### config.mk
export PLATFORM = asap7
export DESIGN_NAME = fb_write_arbiter_flat
export DESIGN_NICKNAME = d
export VERILOG_FILES = /design/src/rtl/fb_pkg.sv /design/src/rtl/fb_write_arbiter_if.sv /design/src/rtl/fb_write_arbiter_rr_arbiter.sv /design/src/rtl/fb_write_arbiter.sv /design/src/flat_wrapper.sv
export SDC_FILE = /design/constraint.sdc
export NUM_CORES = 1
export LEC_CHECK = 0
export ABC_CLOCK_PERIOD_IN_PS = 290
export BUFFER_PORTS_ARGS = -buffer_cell BUFx2_ASAP7_75t_R
export CAP_MARGIN = 5
export CORE_ASPECT_RATIO = 1.2
export CORE_MARGIN = 1.5
export CORE_UTILIZATION = 47
export CORNER = TC
export CTS_BUF_LIST = BUFx8_ASAP7_75t_R BUFx16f_ASAP7_75t_R
export CTS_CLUSTER_DIAMETER = 5
export DETAILED_ROUTE_END_ITERATION = 10
export PLACE_DENSITY = 0.84
export SLEW_MARGIN = 20
export SYNTH_ARGS = -nofsm -noshare
export SYNTH_HDL_FRONTEND = slang
export SYNTH_SLANG_ARGS = --single-unit
### constraint.sdc
# times in ps, capacitances in fF
create_clock -name clk -period 290 [get_ports clk]
set_clock_uncertainty 15 [all_clocks]
set_input_delay 58 -clock clk [delete_from_list [all_inputs] [get_ports clk]]
set_output_delay 58 -clock clk [all_outputs]
set_load 2 [all_outputs]
### src/rtl/fb_pkg.sv
// Shared types and helpers for the framebuffer write arbiter.
package fb_pkg;

    localparam int unsigned FB_X_W    = 10;
    localparam int unsigned FB_Y_W    = 9;
    localparam int unsigned FB_ADDR_W = 19;

    typedef enum logic [1:0] {
        ARB,
        CLEAR,
        CLEAR_DONE
    } fb_state_e;

    typedef struct packed {
        logic [FB_ADDR_W-1:0] addr;
        logic                 data;
    } fb_wr_t;

    function automatic logic [FB_ADDR_W-1:0] fb_addr(input logic [FB_X_W-1:0] x,
                                                     input logic [FB_Y_W-1:0] y);
        return {y, x};
    endfunction

endpackage

### src/rtl/fb_write_arbiter_if.sv
// Drawing-engine request bus and framebuffer write port of the arbiter.
interface fb_write_arbiter_if
    import fb_pkg::*;
#(
    parameter int unsigned NUM_REQ = 3
);
    logic [NUM_REQ-1:0]           req;
    logic [NUM_REQ*FB_ADDR_W-1:0] req_addr;
    logic [NUM_REQ-1:0]           req_data;
    logic [NUM_REQ-1:0]           gnt;
    logic                         clear_start;
    logic                         clear_busy;
    logic                         clear_done;
    logic [FB_ADDR_W-1:0]         write_addr;
    logic                         write_enable;
    logic                         write_data;

    modport master (
        output req, req_addr, req_data, clear_start,
        input  gnt, clear_busy, clear_done, write_addr, write_enable, write_data
    );

    modport slave (
        input  req, req_addr, req_data, clear_start,
        output gnt, clear_busy, clear_done, write_addr, write_enable, write_data
    );
endinterface

### src/rtl/fb_write_arbiter_rr_arbiter.sv
// Round-robin requester pick: search starts at ptr and wraps modulo N.
module rr_arbiter #(
    parameter int unsigned N     = 3,
    parameter int unsigned IDX_W = 2
) (
    input  logic [N-1:0]     req,
    input  logic [IDX_W-1:0] ptr,
    output logic [N-1:0]     gnt,
    output logic [IDX_W-1:0] idx
);
    logic [IDX_W-1:0] cand;
    logic             found;

    always_comb begin
        gnt   = '0;
        idx   = '0;
        cand  = '0;
        found = 1'b0;
        for (int unsigned k = 0; k < N; k++) begin
            cand = IDX_W'((32'(ptr) + k) % N);
            if (!found && req[cand]) begin
                gnt[cand] = 1'b1;
                idx       = cand;
                found     = 1'b1;
            end
        end
    end
endmodule

### src/rtl/fb_write_arbiter.sv
// Framebuffer port-A write arbiter with a priority full-screen clear sweep.
// Define FBARB_RR_EN for round-robin arbitration; otherwise lowest index wins.
module fb_write_arbiter
    import fb_pkg::*;
#(
    parameter int unsigned NUM_REQ     = 3,
    parameter int unsigned H_ACTIVE    = 640,
    parameter int unsigned V_ACTIVE    = 480,
    parameter logic        CLEAR_VALUE = 1'b0
) (
    input logic               clk,
    input logic               rst,
    fb_write_arbiter_if.slave bus
);
    localparam logic [FB_X_W-1:0] X_LAST = FB_X_W'(H_ACTIVE - 1);
    localparam logic [FB_Y_W-1:0] Y_LAST = FB_Y_W'(V_ACTIVE - 1);

    fb_state_e          state;
    logic [FB_X_W-1:0]  clr_x;
    logic [FB_Y_W-1:0]  clr_y;
    fb_wr_t             wr_q;
    logic               we_q;
    logic               busy_q;
    logic               done_q;
    logic [NUM_REQ-1:0] arb_gnt;
    logic [NUM_REQ-1:0] gnt_c;
    logic               acc_c;
    fb_wr_t             sel_c;

`ifdef FBARB_RR_EN
    localparam int unsigned IDX_W = (NUM_REQ > 1) ? $clog2(NUM_REQ) : 1;
    logic [IDX_W-1:0] rr_ptr;
    logic [IDX_W-1:0] arb_idx;

    rr_arbiter #(
        .N     (NUM_REQ),
        .IDX_W (IDX_W)
    ) u_rr_arbiter (
        .req (bus.req),
        .ptr (rr_ptr),
        .gnt (arb_gnt),
        .idx (arb_idx)
    );
`else
    always_comb begin
        arb_gnt = '0;
        for (int unsigned i = 0; i < NUM_REQ; i++) begin
            if (bus.req[i] && (arb_gnt == '0)) arb_gnt[i] = 1'b1;
        end
    end
`endif

    // Grants only in ARB; a clear_start that cycle takes the port instead.
    always_comb begin
        gnt_c = (!rst && (state == ARB) && !bus.clear_start) ? arb_gnt : '0;
        acc_c = |gnt_c;
        sel_c = '0;
        for (int unsigned i = 0; i < NUM_REQ; i++) begin
            if (gnt_c[i]) begin
                sel_c.addr = bus.req_addr[i*FB_ADDR_W +: FB_ADDR_W];
                sel_c.data = bus.req_data[i];
            end
        end
    end

    always_ff @(posedge clk) begin
        if (rst) begin
            state  <= ARB;
            clr_x  <= '0;
            clr_y  <= '0;
            wr_q   <= '0;
            we_q   <= 1'b0;
            busy_q <= 1'b0;
            done_q <= 1'b0;
`ifdef FBARB_RR_EN
            rr_ptr <= '0;
`endif
        end else begin
            we_q   <= 1'b0;
            done_q <= 1'b0;
            case (state)
                ARB: begin
                    if (acc_c) begin
                        we_q <= 1'b1;
                        wr_q <= sel_c;
`ifdef FBARB_RR_EN
                        rr_ptr <= (arb_idx == IDX_W'(NUM_REQ - 1)) ? '0 : arb_idx + 1'b1;
`endif
                    end
                    if (bus.clear_start) begin
                        state  <= CLEAR;
                        busy_q <= 1'b1;
                    end
                end
                CLEAR: begin
                    we_q      <= 1'b1;
                    wr_q.addr <= fb_addr(clr_x, clr_y);
                    wr_q.data <= CLEAR_VALUE;
                    if (clr_x == X_LAST) begin
                        clr_x <= '0;
                        if (clr_y == Y_LAST) begin
                            state  <= CLEAR_DONE;
                            done_q <= 1'b1;
                        end else begin
                            clr_y <= clr_y + 1'b1;
                        end
                    end else begin
                        clr_x <= clr_x + 1'b1;
                    end
                end
                CLEAR_DONE: begin
                    clr_x  <= '0;
                    clr_y  <= '0;
                    busy_q <= 1'b0;
                    state  <= ARB;
                end
                default: state <= ARB;
            endcase
        end
    end

    assign bus.gnt          = gnt_c;
    assign bus.write_addr   = wr_q.addr;
    assign bus.write_data   = wr_q.data;
    assign bus.write_enable = we_q;
    assign bus.clear_busy   = busy_q;
    assign bus.clear_done   = done_q;
endmodule

### src/flat_wrapper.sv
// flat-port wrapper written by rule: the top's interface ports become plain ports
module fb_write_arbiter_flat import fb_pkg::*;
#(
    parameter int unsigned NUM_REQ     = 3,
    parameter int unsigned H_ACTIVE    = 640,
    parameter int unsigned V_ACTIVE    = 480,
    parameter logic        CLEAR_VALUE = 1'b0
)
  (clk, rst, bus_req, bus_req_addr, bus_req_data, bus_clear_start, bus_gnt, bus_clear_busy, bus_clear_done, bus_write_addr, bus_write_enable, bus_write_data);
  fb_write_arbiter_if #(.NUM_REQ(NUM_REQ)) bus_i ();
  input logic clk;
  input logic rst;
  input wire logic [$bits(bus_i.req)-1:0] bus_req;
  input wire logic [$bits(bus_i.req_addr)-1:0] bus_req_addr;
  input wire logic [$bits(bus_i.req_data)-1:0] bus_req_data;
  input wire logic [$bits(bus_i.clear_start)-1:0] bus_clear_start;
  output wire logic [$bits(bus_i.gnt)-1:0] bus_gnt;
  output wire logic [$bits(bus_i.clear_busy)-1:0] bus_clear_busy;
  output wire logic [$bits(bus_i.clear_done)-1:0] bus_clear_done;
  output wire logic [$bits(bus_i.write_addr)-1:0] bus_write_addr;
  output wire logic [$bits(bus_i.write_enable)-1:0] bus_write_enable;
  output wire logic [$bits(bus_i.write_data)-1:0] bus_write_data;
  assign bus_i.req = bus_req;
  assign bus_i.req_addr = bus_req_addr;
  assign bus_i.req_data = bus_req_data;
  assign bus_i.clear_start = bus_clear_start;
  assign bus_gnt = bus_i.gnt;
  assign bus_clear_busy = bus_i.clear_busy;
  assign bus_clear_done = bus_i.clear_done;
  assign bus_write_addr = bus_i.write_addr;
  assign bus_write_enable = bus_i.write_enable;
  assign bus_write_data = bus_i.write_data;
  fb_write_arbiter #(.NUM_REQ(NUM_REQ), .H_ACTIVE(H_ACTIVE), .V_ACTIVE(V_ACTIVE), .CLEAR_VALUE(CLEAR_VALUE)) u_core (.clk(clk), .rst(rst), .bus(bus_i));
endmodule
==> run metrics, run 1 <==
status=finished clean; via/cell ratio=7.17; Post-Syn Nets=363; vias in the first global route=3,147; Final min period=288 ps; fin util=0.644; PortBufs=slightly above 90; row count=35; Peak VDD IR=2.71 mV; Distinct cells, synth=28; Routed WL=1010 um; largest net degree at the start of global routing=27; dpl ws=-0.166 ps; worst reg2reg setup slack=3 ps; H-tree depth=2; hold path cells=3; DP Wirelength=roughly 790 um; Worst-path clk slew=between 15 and 20 ps; ANT nets after route=0; GR Overflow Total=0; worst hold slack=~33 ps; syn_area_per_cell=0.123 sq um; TritonCTS Buffers=5; grt M3 use=0.176; Yosys Warn Count=1; WS Path Type=reg2out; Via Count=3,468; WP data arrival=215 ps; clock latency on the worst-skew pair=just under 50 ps; Placement Cell Area=roughly 46 sq um; CP Max Fanout=21; Final WS setup=~1.7 ps; Root Driver=BUFx8; Synth Instances=297; placer congestion estimate=0.526; Mapped Area=36.4 sq um; critical path launch point type=flop; All-Layer GR Usage=0.0838; M2 Use GR=0.172; worst-margin pin slew=59.7 ps; power density over cell area=8910 nW/um^2; clk buf depth=2; worst hold start=rst; Slew HR=0.813; die span in y=12.6 um; register bit total from synthesis=44; most frequent cell after synthesis=INVx1; most area-consuming cells after synthesis=DFFHQNx1 (35%), AO32x1 (11%), OA211x2 (8.0%), OR3x1 (6.0%), INVx1 (5.6%); Worst EP required=about 220 ps; worst flop-to-flop path startpoint=u_core.clr_y[4]$_SDFFE_PP0P_; Worst Hold Endpoint=u_core.clr_x[4]$_SDFFE_PP0P_; M4 GRT Util=0.0258; Final Cycle Share=0.994; final hold vios=0; Async SR Flop Fraction=0; Synth top area share=0.353; synth cell count leaders=INVx1 (47), DFFHQNx1 (44), AO32x1 (33); type of destination of the critical path=output pin; Lkg Pwr=47.3 nW; area grow syn2layout=33.7%; GR peak layer=M3; core area=75.5 sq um; Fmax=3.47 GHz; initial detailed-routing violation count=108; Critical R2R Capture=u_core.clr_y[2]$_SDFFE_PP0P_; first-pass GRT wire length=roughly 1500 um; Final Max Slew Viols=0; die extent in x=11.0 um; share of cells above drive strength 1=0.466; DIE AREA=139 sq um; Starting Density=0.482; register area share after synthesis=0.353; Antenna Cells=0; cell area after layout=48.7 sq um; I/O Pins=92; CTS sink cnt=44; setup total negative slack=0 ps; worst r2r path cells=6; Hold WC Path Type=in2reg; dominant synthesized flop cell=DFFHQNx1; final setup violation count=0; RSZ-0062 raised after global routing=yes; DRT Pass-1 Iters=6; fin nets=479; Yosys top cell by area=DFFHQNx1; Routed wire per std cell=2.09 um; DRC viols=0; CTS tree=done; Max Cap Viol=0
how the worst max path moves through the flow:
stage | startpoint | end | slack [ps] | cells after the start
finish | u_core.state[1]$_SDFFE_PP0P_ | bus_gnt[0] | 2 | 3
global placement | u_core.clr_y[4]$_SDFFE_PP0P_ | u_core.clr_y[1]$_SDFFE_PP0P_ | 8 | 6
detailed placement | u_core.clr_y[4]$_SDFFE_PP0P_ | u_core.clr_y[2]$_SDFFE_PP0P_ | -0.2 | 6
CTS | u_core.state[0]$_SDFFE_PP0P_ | bus_gnt[0] | 1 | 3
global route | u_core.clr_y[4]$_SDFFE_PP0P_ | u_core.clr_y[4]$_SDFFE_PP0P_ | -6 | 6
floorplan | u_core.clr_y[0]$_SDFFE_PP0P_ | u_core.clr_y[7]$_SDFFE_PP0P_ | -22 | 7
timing repair:
| item | in CTS | in global routing |
|---|---|---|
| gates resized for setup | 4 | 2 |
| setup buffers | 3 | 5 |
| gates cloned | 0 | 1 |
| setup endpoints to repair | 7 | 7 |
| hold buffers | 0 | 0 |
| pin swaps | 1 | 7 |
report_power, final:
group          switching [mW]  internal, mW  leakage [nW]
Clock                  0.0634        0.0844          1.83
Combinational          0.0429        0.0459          35.7
Sequential            0.00419         0.193          9.84
Total                   0.110         0.323          47.3
critical path: stages, from the launching register on:
cell and delay [ps]:
DFFHQNx2 67, BUFx6f 31, AND4x1 41, BUFx2 27
metal layers:
metal,share of wire,routed length (um),vias to the layer above
M4,0.11,110,62
M7,0,0,-
M6,0,0,0
M5,0.056,57,0
M2,0.33,338,1771
M3,0.50,507,301
M1,-,-,1334
stage by stage:
stage | instances | power [mW]
after floorplan | 297 | 0.258
after global placement | 467 | 0.290
after detailed placement | 467 | 0.291
after CTS | 478 | 0.434
after global routing | 484 | 0.444
final | 484 | 0.434
kinds of logic after synthesis:
family | after synthesis | synth area share
simple gates | 86 | 0.227
flops | 44 | 0.353
xor+xnor | 1 | 0.00441
compound gates | 96 | 0.311
buf+inv | 70 | 0.105
placed cells by master (no fill, tap or decap), types with 6 or more instances in the layout:
| cell type | count |
|---|---|
| BUFx3 | 34 |
| AND3x1 | 12 |
| BUFx6f | 7 |
| OA211x2 | 25 |
| BUFx2 | 91 |
| OAI21x1 | 6 |
| NOR2x1 | 6 |
| AO32x1 | 33 |
| OR3x1 | 25 |
| INVx1 | 46 |
| NAND2x1 | 13 |
| AO221x1 | 7 |
| OR4x1 | 6 |
| DFFHQNx1 | 43 |
| OA21x2 | 12 |
state kept, by name, indices dropped and copies added (netlist names):
register and flops:
u_core.bus.clear_done 1, u_core.state 2, u_core.clr_x 10, u_core.bus.write_enable 1, u_core.clr_y 9, u_core.bus.write_addr 19, u_core.bus.clear_busy 1, u_core.bus.write_data 1
cell type report:
type	count	area (sq um)
clock buffers	6	1.20
multi-input cells	183	19.8
repair buffers	132	10.6
clock inverters	2	0.131
flip-flops and latches	44	12.8
inverters	47	2.07
fillers	357	26.9
well taps	70	2.04
Power figures use the tool's default switching activity.
==> run 2: changes to the inputs <==
--- a/config.mk
+++ b/config.mk
@@ -10,12 +10,12 @@
 export CAP_MARGIN = 5
 export CORE_ASPECT_RATIO = 1.2
 export CORE_MARGIN = 1.5
-export CORE_UTILIZATION = 47
+export CORE_UTILIZATION = 48
 export CORNER = TC
-export CTS_BUF_LIST = BUFx8_ASAP7_75t_R BUFx16f_ASAP7_75t_R
+export CTS_BUF_LIST = BUFx2_ASAP7_75t_R
 export CTS_CLUSTER_DIAMETER = 5
 export DETAILED_ROUTE_END_ITERATION = 10
-export PLACE_DENSITY = 0.84
+export PLACE_DENSITY = 0.85
 export SLEW_MARGIN = 20
 export SYNTH_ARGS = -nofsm -noshare
 export SYNTH_HDL_FRONTEND = slang
==> run 2 against run 1 <==
Net effect: the flow now finishes with violations (negative setup slack); sequential share of layout area rose by 0.15 points; utilization rose by 2.4 points; critical path depth rose by 3; clock-buffer cell count did not move; critical path type is now reg2reg.
==> run metrics, run 2 (synthesis gave the netlist of run 1 again) <==
status=complete, but fails checks; violated checks=negative setup slack; CTS tree=done; die span in y=12.5 um; vias in the first global route=between 3,000 and 4,000; fin util=0.669; GR Overflow Total=0; cts hold-fix bufs=0; area grow syn2layout=33.0%; CTS sink cnt=44; M2 Use GR=0.172; Starting Density=0.503; worst path bufs/invs=1; Crit path top cell by count=OR5x1; power density over cell area=7580 nW/um^2; Antenna Cells=0; Slew HR=0.823; Routed WL=1020 um; family with the most delay on the worst path=simple AND/OR/NAND/NOR gates; type of destination of the critical path=flop; Slowest-stage cell, CP=DFFHQNx1; grt M3 use=0.184; core area=~72 sq um; first-pass GRT wire length=between 1500 and 2000 um; initial detailed-routing violation count=57; Final Cycle Share=1.00; largest net degree at the start of global routing=27; Root Driver=BUFx2; H-tree depth=2; fillers=around 370; WS Path Type=reg2reg; DRC viols=0; share of cells above drive strength 1=0.475; Via Count=3,448; placer congestion estimate=0.538; Fmax=3.45 GHz; DIE AREA=137 sq um; via/cell ratio=7.08; max reg flops=19; CP Max Fanout=5; Worst-path clk slew=37 ps; Peak VDD IR=2.19 mV; final hold vios=0; Final WS setup=-0.0714 ps; DP Wirelength=801 um; fin nets=484; dpl ws=-0.879 ps; critical path launch point type=flop; die extent in x=10.9 um; ANT nets after route=0; PortBufs=91; Worst EP required=332 ps; worst-margin pin slew=56.8 ps; clk buf depth=2; Max Cap Viol=0; Final min period=290 ps; worst path cell trace=OR5x1, OR5x1, NAND3x1, BUFx3, OAI21x1, OA211x2; row count=34; clock latency on the worst-skew pair=just under 60 ps; final setup violation count=1; DRT Pass-1 Iters=4; Hold WC Path Type=in2reg; WP data arrival=333 ps; Crit path largest cell delay=a little over 60 ps; Placement Cell Area=46.4 sq um; most common cell after layout, fill and taps aside=BUFx2; TritonCTS Buffers=5; I/O Pins=92; most frequent cells in the layout=BUFx2 (95), INVx1 (45), DFFHQNx1 (43); cell area after layout=48.4 sq um; M4 GRT Util=0.0251; RSZ-0062 raised after global routing=yes; Final Max Slew Viols=0; Lkg Pwr=between 40 and 50 nW; Routed wire per std cell=approximately 2.1 um; All-Layer GR Usage=0.0872; GR peak layer=M3
run 2: layout make-up:
class | count | area [sq um] | area share
clock buffer | 6 | 0.437 | 0.00904
tap | 68 | 1.98 | 0.0410
sequential | 44 | 12.8 | 0.265
clock inverter | 2 | 0.131 | 0.00271
timing repair buffer | 137 | 11.2 | 0.230
inverter | 47 | 2.08 | 0.0431
multi-input combinational | 183 | 19.8 | 0.408
run 2: timing repair:
| item | in CTS | in global routing |
|---|---|---|
| cloned | 1 | 0 |
| pin swaps | 3 | 9 |
| gates resized for setup | 9 | 1 |
| endpoints found under the setup margin | 6 | 9 |
| setup buffers | 7 | 5 |
run 2: final timing paths:
path	depth (start not counted)	endpoint	startpoint	slack, ps
max	6	u_core.clr_y[3]$_SDFFE_PP0P_	u_core.clr_y[3]$_SDFFE_PP0P_	-0.07
min	3	u_core.clr_x[9]$_SDFFE_PP0P_	rst	22
max reg2reg	6	u_core.clr_y[3]$_SDFFE_PP0P_	u_core.clr_y[3]$_SDFFE_PP0P_	-0.07
min reg2reg	1	u_core.bus.write_addr[0]$_SDFFE_PP0P_	u_core.bus.write_addr[0]$_SDFFE_PP0P_	45
run 2: worst reg2reg max path: stages (launching register included):
cell,delay (ps)
DFFHQNx1,60
OR5x1,52
OR5x1,52
NAND3x1,34
BUFx3,33
OAI21x1,10
OA211x2,37
run 2: where the power goes:
part	switching [mW]	internal, mW
Clock	0.0580	0.0233
Sequential	0.00472	0.191
Combinational	0.0425	0.0471
run 2: through the flow:
stage | hold WS (ps) | power (mW) | TNS (ps) | std cells
detailed placement | 46.0 | 0.291 | -1.71 | 466
global route | 18.6 | 0.377 | -33.4 | 487
floorplan | 41.6 | 0.258 | -89.1 | 297
CTS | 21.8 | 0.366 | -5.36 | 482
global placement | 43.6 | 0.290 | 0 | 466
finish | 21.7 | 0.367 | -0.0714 | 487
run 2: metal layers:
layer | vias to the layer above | wire length [um] | part of all wire
M1 | 1344 | - | -
M4 | 60 | 116 | 0.11
M7 | - | 0 | 0
M3 | 295 | 491 | 0.48
M6 | 0 | 0 | 0
M5 | 0 | 75 | 0.074
M2 | 1749 | 332 | 0.33
==> run 3: changes to the inputs <==
--- a/config.mk
+++ b/config.mk
@@ -5,17 +5,18 @@
 export SDC_FILE = /design/constraint.sdc
 export NUM_CORES = 1
 export LEC_CHECK = 0
-export ABC_CLOCK_PERIOD_IN_PS = 290
+export ABC_CLOCK_PERIOD_IN_PS = 280
 export BUFFER_PORTS_ARGS = -buffer_cell BUFx2_ASAP7_75t_R
 export CAP_MARGIN = 5
 export CORE_ASPECT_RATIO = 1.2
 export CORE_MARGIN = 1.5
-export CORE_UTILIZATION = 48
+export CORE_UTILIZATION = 50
 export CORNER = TC
 export CTS_BUF_LIST = BUFx2_ASAP7_75t_R
 export CTS_CLUSTER_DIAMETER = 5
 export DETAILED_ROUTE_END_ITERATION = 10
 export PLACE_DENSITY = 0.85
+export SETUP_SLACK_MARGIN = 10.0
 export SLEW_MARGIN = 20
 export SYNTH_ARGS = -nofsm -noshare
 export SYNTH_HDL_FRONTEND = slang
==> constraint.sdc (replaced) <==
# times in ps, capacitances in fF
create_clock -name clk -period 280 [get_ports clk]
set_clock_uncertainty 15 [all_clocks]
set_input_delay 56 -clock clk [delete_from_list [all_inputs] [get_ports clk]]
set_output_delay 56 -clock clk [all_outputs]
set_load 2 [all_outputs]
==> run 3 against run 2 <==
Net effect: the flow still finishes with violations (negative setup slack); register-to-register slack got worse by 4 ps; wire length grew 4.2%; total power grew 6.5%; first-iteration DRC count grew 81%; setup slack lost 4.2 ps; critical path depth unchanged; highest routed layer unchanged; sequential share of layout area decreased by 1.1 points; sequential power is 4% higher; design area increased by 4.3%; combinational power up 14%.
==> run metrics, run 3 (synthesis gave the netlist of run 1 again) <==
worst hold start=rst; sequential share of power=0.519; area grow syn2layout=38.7%; vias in the first global route=roughly 3,300; H-tree depth=2; Worst-path clk slew=between 30 and 40 ps; worst hold slack=around 22 ps; Max Cap Viol=0; Psw=0.112 mW; violated checks=negative setup slack; Int Pwr=0.279 mW; initial detailed-routing violation count=103; Slowest-stage cell, CP=DFFHQNx2; CTS tree=done; Final Max Slew Viols=0; share of cells above drive strength 1=0.502; Hold WC Path Type=in2reg; GR Overflow Total=0; Routed wire per std cell=around 2.1 um; most common cell after layout, fill and taps aside=BUFx2; max reg flops=19; die extent in x=10.8 um; Final min period=284 ps; die span in y=12.3 um; via/cell ratio=7.29; Slew HR=0.834; fin nets=495; CP Max Fanout=5; type of destination of the critical path=flop; final setup violation count=7; status=complete, but fails checks; Clock power frac=0.220; power density over cell area=about 7700 nW/um^2; DRT Pass-1 Iters=4; worst flop-to-flop path startpoint=u_core.state[0]$_SDFFE_PP0P_; Lkg Pwr=50.6 nW; worst r2r path cells=6; setup total negative slack=-20.3 ps; sw frac=0.286; Crit path largest cell delay=roughly 82 ps; fin util=0.712; clk buf depth=2; Fmax=3.52 GHz; TritonCTS Buffers=5; cts hold-fix bufs=0; Reg area=around 13 sq um; RSZ-0062 raised after global routing=yes; Antenna Cells=0; DP Wirelength=781 um; I/O Pins=92; worst-margin pin slew=53.2 ps; Routed WL=1060 um; multi-input logic area=20.4 sq um; first-pass GRT wire length=1580 um; row count=34; Worst EP required=311 ps; fillers=334; PortBufs=91; Root Driver=BUFx2; Final WS setup=-4.27 ps; DRC viols=0; part of the power in combinational logic=0.261; core area=between 70 and 80 sq um; Starting Density=0.513; Final Cycle Share=1.02; final hold vios=0; Peak VDD IR=2.54 mV; All-Layer GR Usage=0.0922; Critical R2R Capture=u_core.clr_y[8]$_SDFFE_PP0P_; worst path cell trace=BUFx3, BUFx3, NOR3x2, AND3x2, AND5x1, OA21x2; hold path cells=3; Crit path top cell by count=BUFx3; Worst Hold Endpoint=u_core.clr_x[9]$_SDFFE_PP0P_; critical path launch point type=flop; Via Count=between 3,000 and 4,000; largest net degree at the start of global routing=24; DIE AREA=133 sq um; most frequent cells in the layout=BUFx2 (96), INVx1 (45), BUFx3 (45); CTS sink cnt=44; ANT nets after route=0; WS Path Type=reg2reg; placer congestion estimate=0.531; clock latency on the worst-skew pair=56 ps; worst reg2reg setup slack=-4 ps; WP data arrival=315 ps
[run 3: area by class of cell]
| type | instances | share of cell area |
|---|---|---|
| timing repair buffer | 148 | 0.249 |
| clock inverter | 1 | 0.00116 |
| clock buffer | 7 | 0.0101 |
| multi-input combinational | 183 | 0.404 |
| inverter | 47 | 0.0416 |
| sequential | 44 | 0.255 |
| tap | 68 | 0.0393 |
[run 3: worst max path at each step]
stage / depth (start not counted) / slack, ps / from / end
3_3_place_gp: 6 / 2 / u_core.clr_y[4]$_SDFFE_PP0P_ / u_core.clr_y[1]$_SDFFE_PP0P_
3_5_place_dp: 6 / -3 / u_core.clr_y[4]$_SDFFE_PP0P_ / u_core.clr_y[2]$_SDFFE_PP0P_
2_1_floorplan: 7 / -32 / u_core.clr_y[0]$_SDFFE_PP0P_ / u_core.clr_y[7]$_SDFFE_PP0P_
6_report: 6 / -4 / u_core.state[0]$_SDFFE_PP0P_ / u_core.clr_y[8]$_SDFFE_PP0P_
4_1_cts: 3 / -2 / u_core.state[0]$_SDFFE_PP0P_ / bus_gnt[0]
5_1_grt: 6 / -11 / u_core.clr_y[4]$_SDFFE_PP0P_ / u_core.clr_y[2]$_SDFFE_PP0P_
[run 3: layer usage]
| layer | wire (um) | vias up | global-route usage |
|---|---|---|---|
| M7 | 0 | - | 0 |
| M6 | 0 | 0 | 0 |
| M5 | 70 | 0 | 0.0427 |
| M4 | 130 | 64 | 0.0196 |
| M3 | 510 | 357 | 0.190 |
| M2 | 348 | 1842 | 0.196 |
| M1 | - | 1366 | - |
[run 3: what timing repair did]
| action | in CTS | in global routing |
|---|---|---|
| setup endpoints to repair | 27 | 31 |
| gates resized for setup | 20 | 9 |
| setup buffers | 9 | 7 |
| pin swaps | 10 | 32 |
| cloned | 3 | 2 |
[run 3: through the flow]
| step | instances | instance area, sq um | worst slack, ps | power, mW |
|---|---|---|---|---|
| 2_1_floorplan | 297 | 36.7 | -31.8 | 0.268 |
| 6_report | 498 | 50.5 | -4.27 | 0.391 |
| 4_1_cts | 489 | 49.4 | -1.61 | 0.383 |
| 5_1_grt | 498 | 50.5 | -10.8 | 0.399 |
| 3_3_place_gp | 470 | 46.9 | 2.29 | 0.301 |
| 3_5_place_dp | 470 | 46.9 | -3.41 | 0.302 |
[run 3: worst max-delay path: cells and delay by family, from the launching register on]
family,cells,cell delay (ps)
flip-flops,1,82
buffers and inverters,2,54
AND/OR/NAND/NOR,3,101
AO/OA/AOI/OAI,1,22
[run 3: power by group through the flow]
stage,Clock (mW),Sequential (mW),Combinational [mW]
detailed placement,0,0.211,0.0905
finish,0.0859,0.203,0.102
global route,0.0895,0.203,0.106
floorplan,0,0.212,0.0567
CTS,0.0845,0.203,0.0960
global placement,0,0.211,0.0895
